## config.mk

```make
export PLATFORM = asap7
export DESIGN_NAME = fsm_rd_094_mon
export DESIGN_NICKNAME = d
export VERILOG_FILES = /design/src/rtl/fsm_rd_094_mon.sv
export SDC_FILE = /design/constraint.sdc
export NUM_CORES = 1
export LEC_CHECK = 0
export BUFFER_PORTS_ARGS = -buffer_cell BUFx2_ASAP7_75t_R
export CORE_AREA = 1.5 1.5 9.1 15
export CORNER = WC
export DETAILED_ROUTE_END_ITERATION = 16
export DIE_AREA = 0 0 10.6 16.5
export PLACE_DENSITY = 0.55
export SYNTH_ARGS = -nofsm -noshare
export SYNTH_HDL_FRONTEND = slang
export SYNTH_SLANG_ARGS = --single-unit
```

## constraint.sdc

```tcl
# times in ps, capacitances in fF
create_clock -name CLK -period 800 [get_ports CLK]
set_input_delay 160 -clock CLK [delete_from_list [all_inputs] [get_ports CLK]]
set_output_delay 160 -clock CLK [all_outputs]
set_load 5 [all_outputs]
```

## src/rtl/fsm_rd_094_mon.sv

```systemverilog
// rtl/fsm_rd_094_mon.sv - receive-side monitor for the fsm_rd_094 rtext response frame
module fsm_rd_094_mon #(
   parameter int CNT_W   = 8,
   parameter int MIN_GAP = 2
) (
   input  logic             CLK,
   input  logic             RST,
   input  logic [2:0]       rtext,
   input  logic             clr,
   output logic             trig,
   output logic             frame_ok,
   output logic             frame_err,
   output logic [1:0]       err_code,
   output logic             busy,
   output logic [CNT_W-1:0] frame_cnt,
   output logic [CNT_W-1:0] err_cnt
);

   // Gap counter only needs to reach MIN_GAP; one spare bit keeps MIN_GAP=0 legal.
   localparam int GW = $clog2(MIN_GAP + 1) + 1;
   localparam logic [GW-1:0]    GAP_MAX = GW'(MIN_GAP);
   localparam logic [CNT_W-1:0] CNT_MAX = {CNT_W{1'b1}};

   localparam logic [2:0] SYM_IDLE  = 3'b000;
   localparam logic [2:0] SYM_START = 3'b010;
   localparam logic [2:0] SYM_END   = 3'b100;

   localparam logic [1:0] ERR_FRAME = 2'b01;
   localparam logic [1:0] ERR_GAP   = 2'b11;
   localparam logic [1:0] ERR_IDLE  = 2'b10;

   typedef enum logic [2:0] {
      S_IDLE = 3'd0,
      S_F1   = 3'd1,
      S_F2   = 3'd2,
      S_F3   = 3'd3,
      S_F4   = 3'd4
   } state_t;

   state_t          state_q;
   state_t          state_d;
   logic [GW-1:0]   gap_q;
   logic [GW-1:0]   gap_d;
   logic            trig_d;
   logic            ok_d;
   logic            err_d;
   logic [1:0]      code_d;
   logic            mism;
   logic [CNT_W-1:0] frame_cnt_d;
   logic [CNT_W-1:0] err_cnt_d;

   // Next-state, gap tracking and one-cycle event decode for the sampled symbol.
   always_comb begin
      state_d = state_q;
      gap_d   = gap_q;
      trig_d  = 1'b0;
      ok_d    = 1'b0;
      err_d   = 1'b0;
      code_d  = err_code;
      mism    = 1'b0;

      case (state_q)
         S_IDLE: begin
            if (rtext == SYM_IDLE) begin
               if (gap_q < GAP_MAX) begin
                  gap_d = GW'(gap_q + 1'b1);
               end
            end else if (rtext == SYM_START) begin
               state_d = S_F1;
               trig_d  = 1'b1;
               // A short gap is reported but the frame is still tracked.
               if (gap_q < GAP_MAX) begin
                  err_d  = 1'b1;
                  code_d = ERR_GAP;
               end
            end else begin
               err_d  = 1'b1;
               code_d = ERR_IDLE;
            end
         end
         S_F1: begin
            if (rtext == SYM_IDLE) state_d = S_F2;
            else                   mism    = 1'b1;
         end
         S_F2: begin
            if (rtext == SYM_IDLE) state_d = S_F3;
            else                   mism    = 1'b1;
         end
         S_F3: begin
            if (rtext == SYM_END) state_d = S_F4;
            else                  mism    = 1'b1;
         end
         S_F4: begin
            if (rtext == SYM_END) begin
               state_d = S_IDLE;
               ok_d    = 1'b1;
               gap_d   = '0;
            end else begin
               mism = 1'b1;
            end
         end
         default: begin
            state_d = S_IDLE;
            gap_d   = GAP_MAX;
         end
      endcase

      // In-frame mismatch has top priority and resyncs at once; a 010 here
      // is taken as the start of the next frame.
      if (mism) begin
         err_d  = 1'b1;
         code_d = ERR_FRAME;
         gap_d  = GAP_MAX;
         if (rtext == SYM_START) begin
            state_d = S_F1;
            trig_d  = 1'b1;
         end else begin
            state_d = S_IDLE;
         end
      end
   end

   // Saturating counter updates; clr overrides any increment in the same cycle.
   always_comb begin
      frame_cnt_d = frame_cnt;
      err_cnt_d   = err_cnt;
      if (clr) begin
         frame_cnt_d = '0;
         err_cnt_d   = '0;
      end else begin
         if (ok_d && (frame_cnt != CNT_MAX)) begin
            frame_cnt_d = frame_cnt + 1'b1;
         end
         if (err_d && (err_cnt != CNT_MAX)) begin
            err_cnt_d = err_cnt + 1'b1;
         end
      end
   end

   // State and gap registers; reset leaves the gap satisfied so the first frame is clean.
   always_ff @(posedge CLK or negedge RST) begin
      if (!RST) begin
         state_q <= S_IDLE;
         gap_q   <= GAP_MAX;
      end else begin
         state_q <= state_d;
         gap_q   <= gap_d;
      end
   end

   // Registered event pulses, held error code and busy flag.
   always_ff @(posedge CLK or negedge RST) begin
      if (!RST) begin
         trig      <= 1'b0;
         frame_ok  <= 1'b0;
         frame_err <= 1'b0;
         err_code  <= 2'b00;
         busy      <= 1'b0;
      end else begin
         trig      <= trig_d;
         frame_ok  <= ok_d;
         frame_err <= err_d;
         err_code  <= code_d;
         busy      <= (state_d != S_IDLE);
      end
   end

   // Frame and error counters.
   always_ff @(posedge CLK or negedge RST) begin
      if (!RST) begin
         frame_cnt <= '0;
         err_cnt   <= '0;
      end else begin
         frame_cnt <= frame_cnt_d;
         err_cnt   <= err_cnt_d;
      end
   end

endmodule
```

==> results of run 1 <==
==> state kept, by name (all words and copies together) (netlist names) <==
| name | flops |
|---|---|
| err_cnt | 8 |
| frame_ok | 1 |
| state_q | 3 |
| frame_err | 1 |
| frame_cnt | 8 |
| err_code | 2 |
| gap_q | 3 |
| busy | 1 |
| trig | 1 |
==> metal layers <==
layer	global-route usage [%]	part of all wire, %	vias up
M7	0	0	-
M6	0	0	0
M5	1.51	4.4	0
M4	0.812	4.4	19
M3	7.43	55	63
M2	6.48	36	872
M1	-	-	620
==> kinds of logic (layout without fill, tap and decap cells) <==
logic type / after synthesis / in the layout / synth area share, %
other: 1 / 28 / 0.178
XOR/XNOR: 5 / 5 / 3.26
buffers and inverters: 44 / 61 / 12.2
AO/OA/AOI/OAI: 37 / 37 / 18.2
AND/OR/NAND/NOR: 53 / 53 / 23.0
flip-flops: 28 / 28 / 43.2
==> final timing paths <==
| path | startpoint | slack, ps | to | cells past startpoint |
|---|---|---|---|---|
| setup / recovery | state_q[0] | 303 | err_cnt[6] | 5 |
| hold / removal | err_code[1] | 89 | err_code[1] | 1 |
| setup reg to reg | state_q[0] | 303 | err_cnt[6] | 5 |
| hold reg to reg | err_code[1] | 89 | err_code[1] | 1 |
| max in group asynchronous | RST | 607 | gap_q[1] | 1 |
| min in group asynchronous | RST | 106 | err_cnt[5] | 1 |
==> power breakdown <==
part,switching (mW),internal [mW]
logic,0.00664,0.00359
clock network,0.00926,0.00861
registers,0.00153,0.0216
total,0.0174,0.0338
==> cell type report <==
type / instances / area (um2) / area share [%]
timing repair buffer: 27 / 1.97 / 6.70
tap: 98 / 2.86 / 9.72
sequential: 28 / 10.6 / 36.1
multi-input combinational: 95 / 10.9 / 37.2
inverter: 30 / 1.33 / 4.51
tie: 28 / 1.22 / 4.17
clock buffer: 4 / 0.481 / 1.64
==> critical path: cells and delay by family (launching register included) <==
kind / cells / cell delay [ps]
AND/OR/NAND/NOR: 3 / 194
flip-flops: 1 / 154
AO/OA/AOI/OAI: 2 / 138
==> metrics by stage <==
stage / setup slack (ps) / hold WS, ps / instance area, um2
floorplan: 305 / 81.3 / 25.7
global placement: 255 / 91.0 / 28.9
detailed placement: 250 / 92.9 / 28.9
CTS: 306 / 92.5 / 29.4
global route: 290 / 95.6 / 29.4
finish: 303 / 89.4 / 29.4
==> layout by cell type (no fill, tap or decap), drive strengths merged, types with 4 or more instances in the layout <==
cell type   n
BUF        31
INV        30
DFFASRHQN  28
TIEHI      28
OR2         8
AOI21       8
OAI21       8
OR3         7
NOR2        6
AO21        6
AND3        6
XNOR2       5
AND2        5
OR4         5
AOI211      4
OR5         4
OA21        4
OA211       4
NOR3        4
==> run summary, run 1 <==
Averaged over all synthesized cells, the footprint is 0.146 um2. After the last flow step, the layout net total stands at 219. The count of yosys warnings during synthesis is 1. Max-cap violations in this run came to 0. During placement, the flow inserted port buffers numbering 27. Of all cell types, the one taking the most synthesized area is DFFASRHQNx1_ASAP7_75t_R. The most common cell in the synthesized netlist was INVx1_ASAP7_75t_R. The delay of the slowest cell on the worst path works out to 154 ps. Using the TritonRoute via totals, the vias-per-cell ratio works out to 5.08. The tools report the number of top-level pins as 28.

Walking the worst path, the cells encountered are NAND2x1 -> OR4x1 -> OA31x2 -> OR4x1 -> OA211x2. Entering global routing, the biggest net connects 29 pins. Setup repair after global routing left no endpoint under its margin. Of the cells placed in the final design, the portion with a size suffix greater than 1 is 29.2%. CTS placed an instance of BUFx4_ASAP7_75t_R at the clock tree root. The wire-length estimate of the detail-placed layout is 371 um. Counting distinct cell types in the post-synthesis netlist gives 33. After synthesis, the cell types taking the most area are DFFASRHQNx1_ASAP7_75t_R (43%), INVx1_ASAP7_75t_R (5.2%), AOI21x1_ASAP7_75t_R (3.8%).

For the total power consumption of the routed design, the log shows 0.0515 mW. The mean routed wirelength per cell was 1.47 um. The mapped cell area is 24.6 um2, and the residual overflow from global routing is 0. Setup violations remaining at the end of the flow were counted as 0. The number of hold-slack violations in the final timing report was 0; the power per unit of standard cell area was 1750 nW/um2. Post-CTS repair changed the size of 0 cells. The fraction of post-synthesis cell area in the top cell type by area works out to 43.2%. The logs give 80 ps for the clock latency of the later-clocked register in the worst-skew pair and 20 um for the routed length on M4. Of all nets on the critical path, the largest fanout is 13. The element type at the critical path start was a flop. The logs give 284 nW for the leakage component of the power and 306 for the cell total after placement. After floorplanning, the core was divided into 49 placement rows.

The tools report the nature of the critical path endpoint as a flop. Data arrives at the worst endpoint at 571 ps. The global-route wire length before repair is 738 um, and the placer's final routability congestion estimate is 0.477. The tightest min-delay check is of the flop to flop type.

The fmax was 2010 MHz. The run finished with clean final reports. From left edge to right edge, the die measures 10.6 um. The run gives 0 as the number of setup buffers added after CTS. Excluding fillers, the count of instances in the completed layout stands at 310. The run gives 2 as the buffer levels on the longest clock path. The number of fillers in the final layout came out at 509.

Buffers inserted to repair hold after CTS numbered 0. The total routed wirelength was 457 um. The H-tree depth reported by CTS is 1, and the utilization of the core after routing is 29.4%. Die footprint: 175 um2.

After clock tree synthesis, the clock-pin slew on the worst setup and hold paths is 43 ps. The data required time of the worst path was 874 ps. Counting every sink on the clock net gives 28. The run gives 24.6% as the initial core utilization. The cell type of the slowest stage on the worst timing path is DFFASRHQNx1_ASAP7_75t_R.

Setup total negative slack on the finished layout was measured at 0 ps. The smallest clock period supported by the final layout is computed as 497 ps. TritonCTS built the clock tree.

The tools report the proportion of synthesized chip area in sequential cells as 43.2%. The first TritonRoute pass finished after 2 iterations. Detailed routing placed a total of 250 um of wire on M3. The area growth from synthesis to layout is 19.6%, and the global-route usage over all layers is 3.36%. In the synthesized netlist the async set-or-reset flop fraction comes to 100%.

The detailed router finished its first iteration with 50 violations. The clock arrives with 5.80 ps of skew. For the CTS buffer count, the log shows 3. Headroom to the max-slew limit came out at 40.9%. After technology mapping, the gate count stands at 168. IR analysis of the VDD net gives a maximum drop of 0.000530 V. For this run, design rule violations remaining after detail routing come to 0.

The total of flip-flops plus latches after synthesis is 28, and the area of the core is 100 um2. The number of max-slew violations in the final report was 0. Once detail routing completed, the nets flagged for antenna violations numbered 0. The type of the setup path with the least slack was flop to flop. For this block, wires on M2 add up to 166 um. The number of antenna diodes in the final layout is 0. In the finished design, the share of the clock period the worst path needs comes to 62.1%. The tools report the via total after detailed routing as 1574. After synthesis, the most frequently instantiated cells are INVx1_ASAP7_75t_R (29), DFFASRHQNx1_ASAP7_75t_R (28), AOI21x1_ASAP7_75t_R (8), OAI21x1_ASAP7_75t_R (8), OR2x2_ASAP7_75t_R (8). The die is 16.5 um tall. In this design, the critical path's most frequently occurring cell is OR4x1_ASAP7_75t_R.

In the synthesized netlist the dominant register cell turns out to be DFFASRHQNx1_ASAP7_75t_R. For the number of global-route vias before repair, the log shows 1516. For the pin with the worst max-slew slack, the measured transition is 189 ps.
(Power assumes the default switching activity.)
==> run 2: changes to the inputs <==
Clock period 800 ps to 500 ps, I/O delays scaled along.
==> run summary, run 2 (synthesized netlist as in run 1, its figures left out) <==
The run finished with clean final reports. Setup repair after global routing left no endpoint under its margin. The tools report the detailed-placement wirelength estimate as 399 um.

The initialized floorplan defines 49 standard-cell rows. After detailed routing, the number of remaining DRC violations is 0. Port buffering added 27 buffers.

The total power consumption of the routed design is 0.0832 mW. The run gives 29 as the largest net degree at the start of global routing. STA classifies the critical path startpoint as a flop.

The clock arrives with 4.65 ps of skew. The sum of buffers and inverters on the critical path was 1. The number of max-slew violations in the final report was 0; the number of fillers in the final layout was 503.

Once detail routing completed, the nets flagged for antenna violations numbered 0. Counting every sink on the clock net gives 28. The maximum fanout count along the critical path was 8; the H-tree depth reported by CTS was 1.

Based on the critical path, the design can be clocked at up to 2260 MHz. For the hold buffer count at cts, the log shows 0. The tools report the sum of negative setup slack as 0 ps.

Path category of the worst min-delay check: primary input to async pin. Data on the critical path arrives at its endpoint at 518 ps. Nature of the critical path endpoint: a flop.

At the end of routability-driven placement, the weighted congestion stood at 0.492. Of the cells placed in the final design, the portion with a size suffix greater than 1 is 32.7%. The logs give 301 nW for the leakage component of the power and 22 um for the routed length on M4. In this run the register-to-register setup slack is 57 ps. The floorplan step set the die width to 10.6 um. The filler-free cell count of the finished design is 321.

The delay of the slowest cell on the worst path came out at 129 ps. The antenna cell count is 0, and the clock latency of the later-clocked register in the worst-skew pair is 79 ps. The pre-antenna-repair detailed-routing pass consisted of 2 iterations.

The logs give 3 for the CTS buffer count and 100 um2 for the area of the core. The number of hold-slack violations in the final timing report was 0. The clock passes through at most 2 buffers.

The logic depth of the worst register-to-register path works out to 6. Power per unit of standard cell area: 2760 nW/um2. The library cell used most frequently in the layout, excluding fill and tap cells, is BUFx2_ASAP7_75t_R. TritonCTS built the clock tree. The tools report the number of endpoints failing setup at the final stage as 0. The number of top-level pins is 28. For the die footprint, the log shows 175 um2.

The y dimension of the die was 16.5 um. In this run the critical register-to-register path is captured at err_cnt[5]. Traced cell by cell, the critical path runs through AND3x2 -> OR2x2 -> OA31x2 -> BUFx2 -> OAI21x1 -> OA211x2.

For the global-route wire length before repair, the log shows 778 um. Compared with the post-synthesis result, the final layout area differs by 22.9%. In the layout the commonest cells are BUFx2_ASAP7_75t_R (38), INVx1_ASAP7_75t_R (29), DFFASRHQNx1_ASAP7_75t_R (28), TIEHIx1_ASAP7_75t_R (28). At the end of the flow, the number of nets in the layout was 230. The number of setup buffers added after CTS is 0. In this run, placement finished with an instance count of 317.

At the worst endpoint, the required time is 575 ps. Dividing the detail-routed wire length by the instance count gives 1.52 um. The type of the setup path with the least slack is flop to flop. The actual transition at the worst max-transition pin was 190 ps; the via total after detailed routing was 1657. The run gives 40.5% as the headroom to the max-slew limit. The kind of cell adding the most delay to the critical path is compound AO/OA/AOI/OAI gates. IR analysis of the VDD net gives a maximum drop of 0.000883 V. Launching instance or port of the critical path: state_q[0]. The slowest stage of the critical path belongs to the cell DFFASRHQNx1_ASAP7_75t_R. After global routing the overflow that remains totals 0. Beginning of the worst register-to-register path: state_q[0]. The final clock period utilization by the worst path was 88.5%. Detailed routing placed a total of 276 um of wire on M3.

Dividing the detail-routed via count by the number of cells gives 5.16. The largest registers in the layout are err_cnt: 8 flops, frame_cnt: 8 flops. Routed length on M2: 168 um.

The run gives 23 as the initial DRC count. In the global route stage, overall resource usage came out at 3.52%. The final layout contains routed wiring with a total length of 488 um. The tool flagged a number of max-cap violations equal to 0. Initial core utilization: 24.6%. In this run the clock root is driven by a BUFx4_ASAP7_75t_R. The worst path in the final design needs a cycle of 443 ps, including I/O delays and setup. The clock edge transition at the registers on the reported setup and hold paths is 43 ps, and the number of global-route vias before repair is 1607.

In this run, post-CTS repair resized a total of 0 instances.
-- run 2: cell types whose count changed in the layout (fill, tap and decap cells not counted), sizes merged --
| cell | delta |
|---|---|
| BUF | +11 |
-- run 2: worst max path at each step --
stage / end / slack, ps / cells past startpoint
after global routing: err_cnt[1] / 45 / 6
after CTS: err_cnt[1] / 60 / 6
after detailed placement: err_cnt[1] / 41 / 7
after floorplan: err_cnt[6] / 65 / 8
after global placement: err_cnt[5] / 45 / 7
final: err_cnt[5] / 57 / 6
-- run 2: power breakdown --
group          switching [mW]  total [mW]  internal [mW]
sequential            0.00232      0.0369         0.0345
combinational          0.0111      0.0176        0.00627
clock                  0.0150      0.0288         0.0138
-- run 2: per-stage QoR --
stage               utilization (%)  worst slack, ps  area, um2  hold slack, ps
floorplan                         -             64.7       25.7            57.2
global placement               29.7             45.3       29.7            85.7
detailed placement             29.7             41.3       29.7            87.0
CTS                            30.2             60.3       30.2            47.9
global route                   30.2             45.3       30.2            49.3
finish                         30.2             57.3       30.2            46.6
-- run 2: cell type report --
class,count,area (um2),share of cell area [%]
multi-input cells,95,10.9,36.2
flip-flops and latches,28,10.6,35.2
well taps,98,2.86,9.46
repair buffers,38,2.77,9.17
inverters,30,1.33,4.39
tie cells,28,1.22,4.06
clock buffers,4,0.481,1.59
-- run 2: routing by layer --
metal / up-vias / track usage (%) / share of wire, %
M1: 642 / - / -
M2: 925 / 6.40 / 34
M3: 65 / 8.36 / 57
M4: 25 / 0.812 / 4.5
M5: 0 / 1.32 / 3.9
M6: 0 / 0 / 0
M7: - / 0 / 0
==> run 3: changes to the inputs <==
Settings changed: CORE_AREA 1.5 1.5 9.1 15 to 1 1 8.6 14.5, DIE_AREA 0 0 10.6 16.5 to 0 0 9.6 15.5.
Clock period 500 ps to 470 ps, I/O delays scaled along.
==> run summary, run 3 (synthesized netlist as in run 1, its figures left out) <==
The tools report the sum of negative setup slack as 0 ps. The via density per instance was 5.15. The routed design uses 16 um of M4 wire.

The maximum vdd ir drop is 0.000987 V, and the worst-case clock skew is 4.33 ps. The portion of total power attributed to the clock network was 34.8%; the number of iterations in the first detailed-routing pass was 2. Counting every sink on the clock net gives 28. For the post-route antenna net violation count, the log shows 0.

The H-tree depth reported by CTS was 1; the die footprint was 149 um2. The area growth from synthesis to layout is 22.9%, and the global-route usage over all layers is 3.98%. Buffers inserted to repair hold after CTS numbered 0. The tools report the number of max-slew violations in the final report as 0. The first global-routing pass estimated 737 um of wire. The number of antenna diodes in the final layout is 0. The largest registers in the layout are err_cnt: 8 flops, frame_cnt: 8 flops. The number of buffer cells added on primary ports was 27. Buffers inserted during clock tree synthesis total 3. After clock tree synthesis, the clock-pin slew on the worst setup and hold paths is 43 ps.

Setup repair after global routing left no endpoint under its margin. The flow ran to the end, and the final reports show no timing, DRC or antenna violations. Data on the critical path arrives at its endpoint at 494 ps. In the final design database the tool counted 230 nets. The number of global-route vias before repair came out at 1584. Data on the critical path is required at its endpoint by 524 ps. The root buffer cell is BUFx4_ASAP7_75t_R.

The logs give 155 um for the routed length on M2 and 0 for the number of max-capacitance violations reported. The power dissipated by switching net loads is 0.0305 mW, and the number of setup buffers added after CTS is 0. The run gives 460 um as the total routed wirelength.

The residual overflow from global routing is 0, and the routed length on M3 is 269 um. In this run the standard cell core region covers 100 um2. For the leakage component of the power, the log shows 299 nW. The path category of the worst min-delay check was primary input to async pin.

In this run, the number of DRC markers left after iteration 0 of detailed routing was 17. The worst path needs 439 ps of the cycle, external delays included. Entering global routing, the biggest net connects 29 pins.

After legalization and detailed placement, the total HPWL measured 375 um. For the headroom to the max-slew limit, the log shows 39.4%. The number of gates resized after CTS was 0. Routability-driven placement finished with a final weighted congestion of 0.486.

The clock reaches the later pin of the worst-skew pair after 79 ps. STA classifies the critical path startpoint as a flop. The tools report the register-to-register setup slack as 31 ps. In this run the count of I/O pins placed on the die edge is 28. The nature of the critical path endpoint was a flop. In the layout the commonest cells are BUFx2_ASAP7_75t_R (38), INVx1_ASAP7_75t_R (29), DFFASRHQNx1_ASAP7_75t_R (28), TIEHIx1_ASAP7_75t_R (28). After layout, the worst path uses 93.5% of the clock period. Per report_power, the sequential group accounts for 43.9% of the total.

Setup violations remaining at the end of the flow were counted as 0. In the routed design, unresolved DRC markers number 0. Counting along the longest clock path gives a buffer depth of 2. The number of hold-slack violations in the final timing report is 0, and the share of post-route cells with drive strength above 1 is 32.7%. After filler insertion, the fill cell instance count of the layout stands at 503. In this run the horizontal extent of the chip is 9.60 um.

The run gives 24.6% as the initial core utilization. The library cell used most frequently in the layout, excluding fill and tap cells, is BUFx2_ASAP7_75t_R. TritonCTS built the clock tree. The number of standard-cell rows in the floorplan came out at 49. Internal power comes to 0.0582 mW. The via total after detailed routing is 1653. Along the worst path, the maximum fanout reaches 9.

The fraction of power spent switching nets is 34.3%. By startpoint and endpoint, the worst setup path is classified as flop to flop. The tools report the share of total power in combinational logic as 21.3%. The power per unit of standard cell area works out to 2950 nW/um2.

Power comes to 0.0890 mW. Dividing the detail-routed wire length by the instance count gives 1.43 um. At the pin with the least slew margin, the transition time is 194 ps.

The y dimension of the die was 15.5 um; the fmax was 2280 MHz.
-- run 3: path summary, 6_finish.rpt --
kind                        startpoint          end  cells past startpoint
setup / recovery            state_q[0]   err_cnt[1]                      6
hold / removal                     RST   err_cnt[3]                      1
setup reg to reg            state_q[0]   err_cnt[1]                      6
hold reg to reg            err_code[1]  err_code[1]                      1
max in group asynchronous          RST     gap_q[1]                      1
min in group CLK                   clr   err_cnt[7]                      2
-- run 3: critical path: stages (launching register included) --
cell and delay (ps):
DFFASRHQNx1_ASAP7_75t_R 126, NAND2x1_ASAP7_75t_R 34, OR4x1_ASAP7_75t_R 69, OA31x2_ASAP7_75t_R 71, BUFx2_ASAP7_75t_R 51, OAI21x1_ASAP7_75t_R 21
OA211x2_ASAP7_75t_R 40
-- run 3: power by group through the flow --
stage	Clock, mW	Sequential [mW]	Combinational [mW]
finish	0.0310	0.0390	0.0190
global route	0.0335	0.0393	0.0201
CTS	0.0316	0.0391	0.0191
detailed placement	0	0.0403	0.0191
global placement	0	0.0402	0.0191
floorplan	0	0.0398	0.0161
-- run 3: per-stage QoR --
stage	hold WS [ps]	instance area [um2]	utilization, %	cells	setup WS (ps)
after global placement	89.4	29.7	29.7	317	19.6
after detailed placement	89.4	29.7	29.7	317	15.7
after CTS	43.3	30.2	30.2	321	30.6
final	42.0	30.2	30.2	321	30.5
after global routing	42.6	30.2	30.2	321	14.7
after floorplan	51.2	25.7	-	195	37.9
-- run 3: cell type report --
type	instances	area, um2	area share, %
well taps	98	2.86	9.46
flip-flops and latches	28	10.6	35.2
tie cells	28	1.22	4.06
clock buffers	4	0.481	1.59
repair buffers	38	2.77	9.17
multi-input cells	95	10.9	36.2
inverters	30	1.33	4.39
-- run 3: routing by layer --
| layer | vias to the layer above | part of all wire [%] | track usage (%) |
|---|---|---|---|
| M4 | 24 | 3.5 | 0.904 |
| M3 | 55 | 58 | 9.25 |
| M6 | 0 | 0 | 0 |
| M1 | 642 | - | - |
| M7 | - | 0 | 0 |
| M5 | 0 | 4.1 | 1.71 |
| M2 | 932 | 34 | 7.21 |
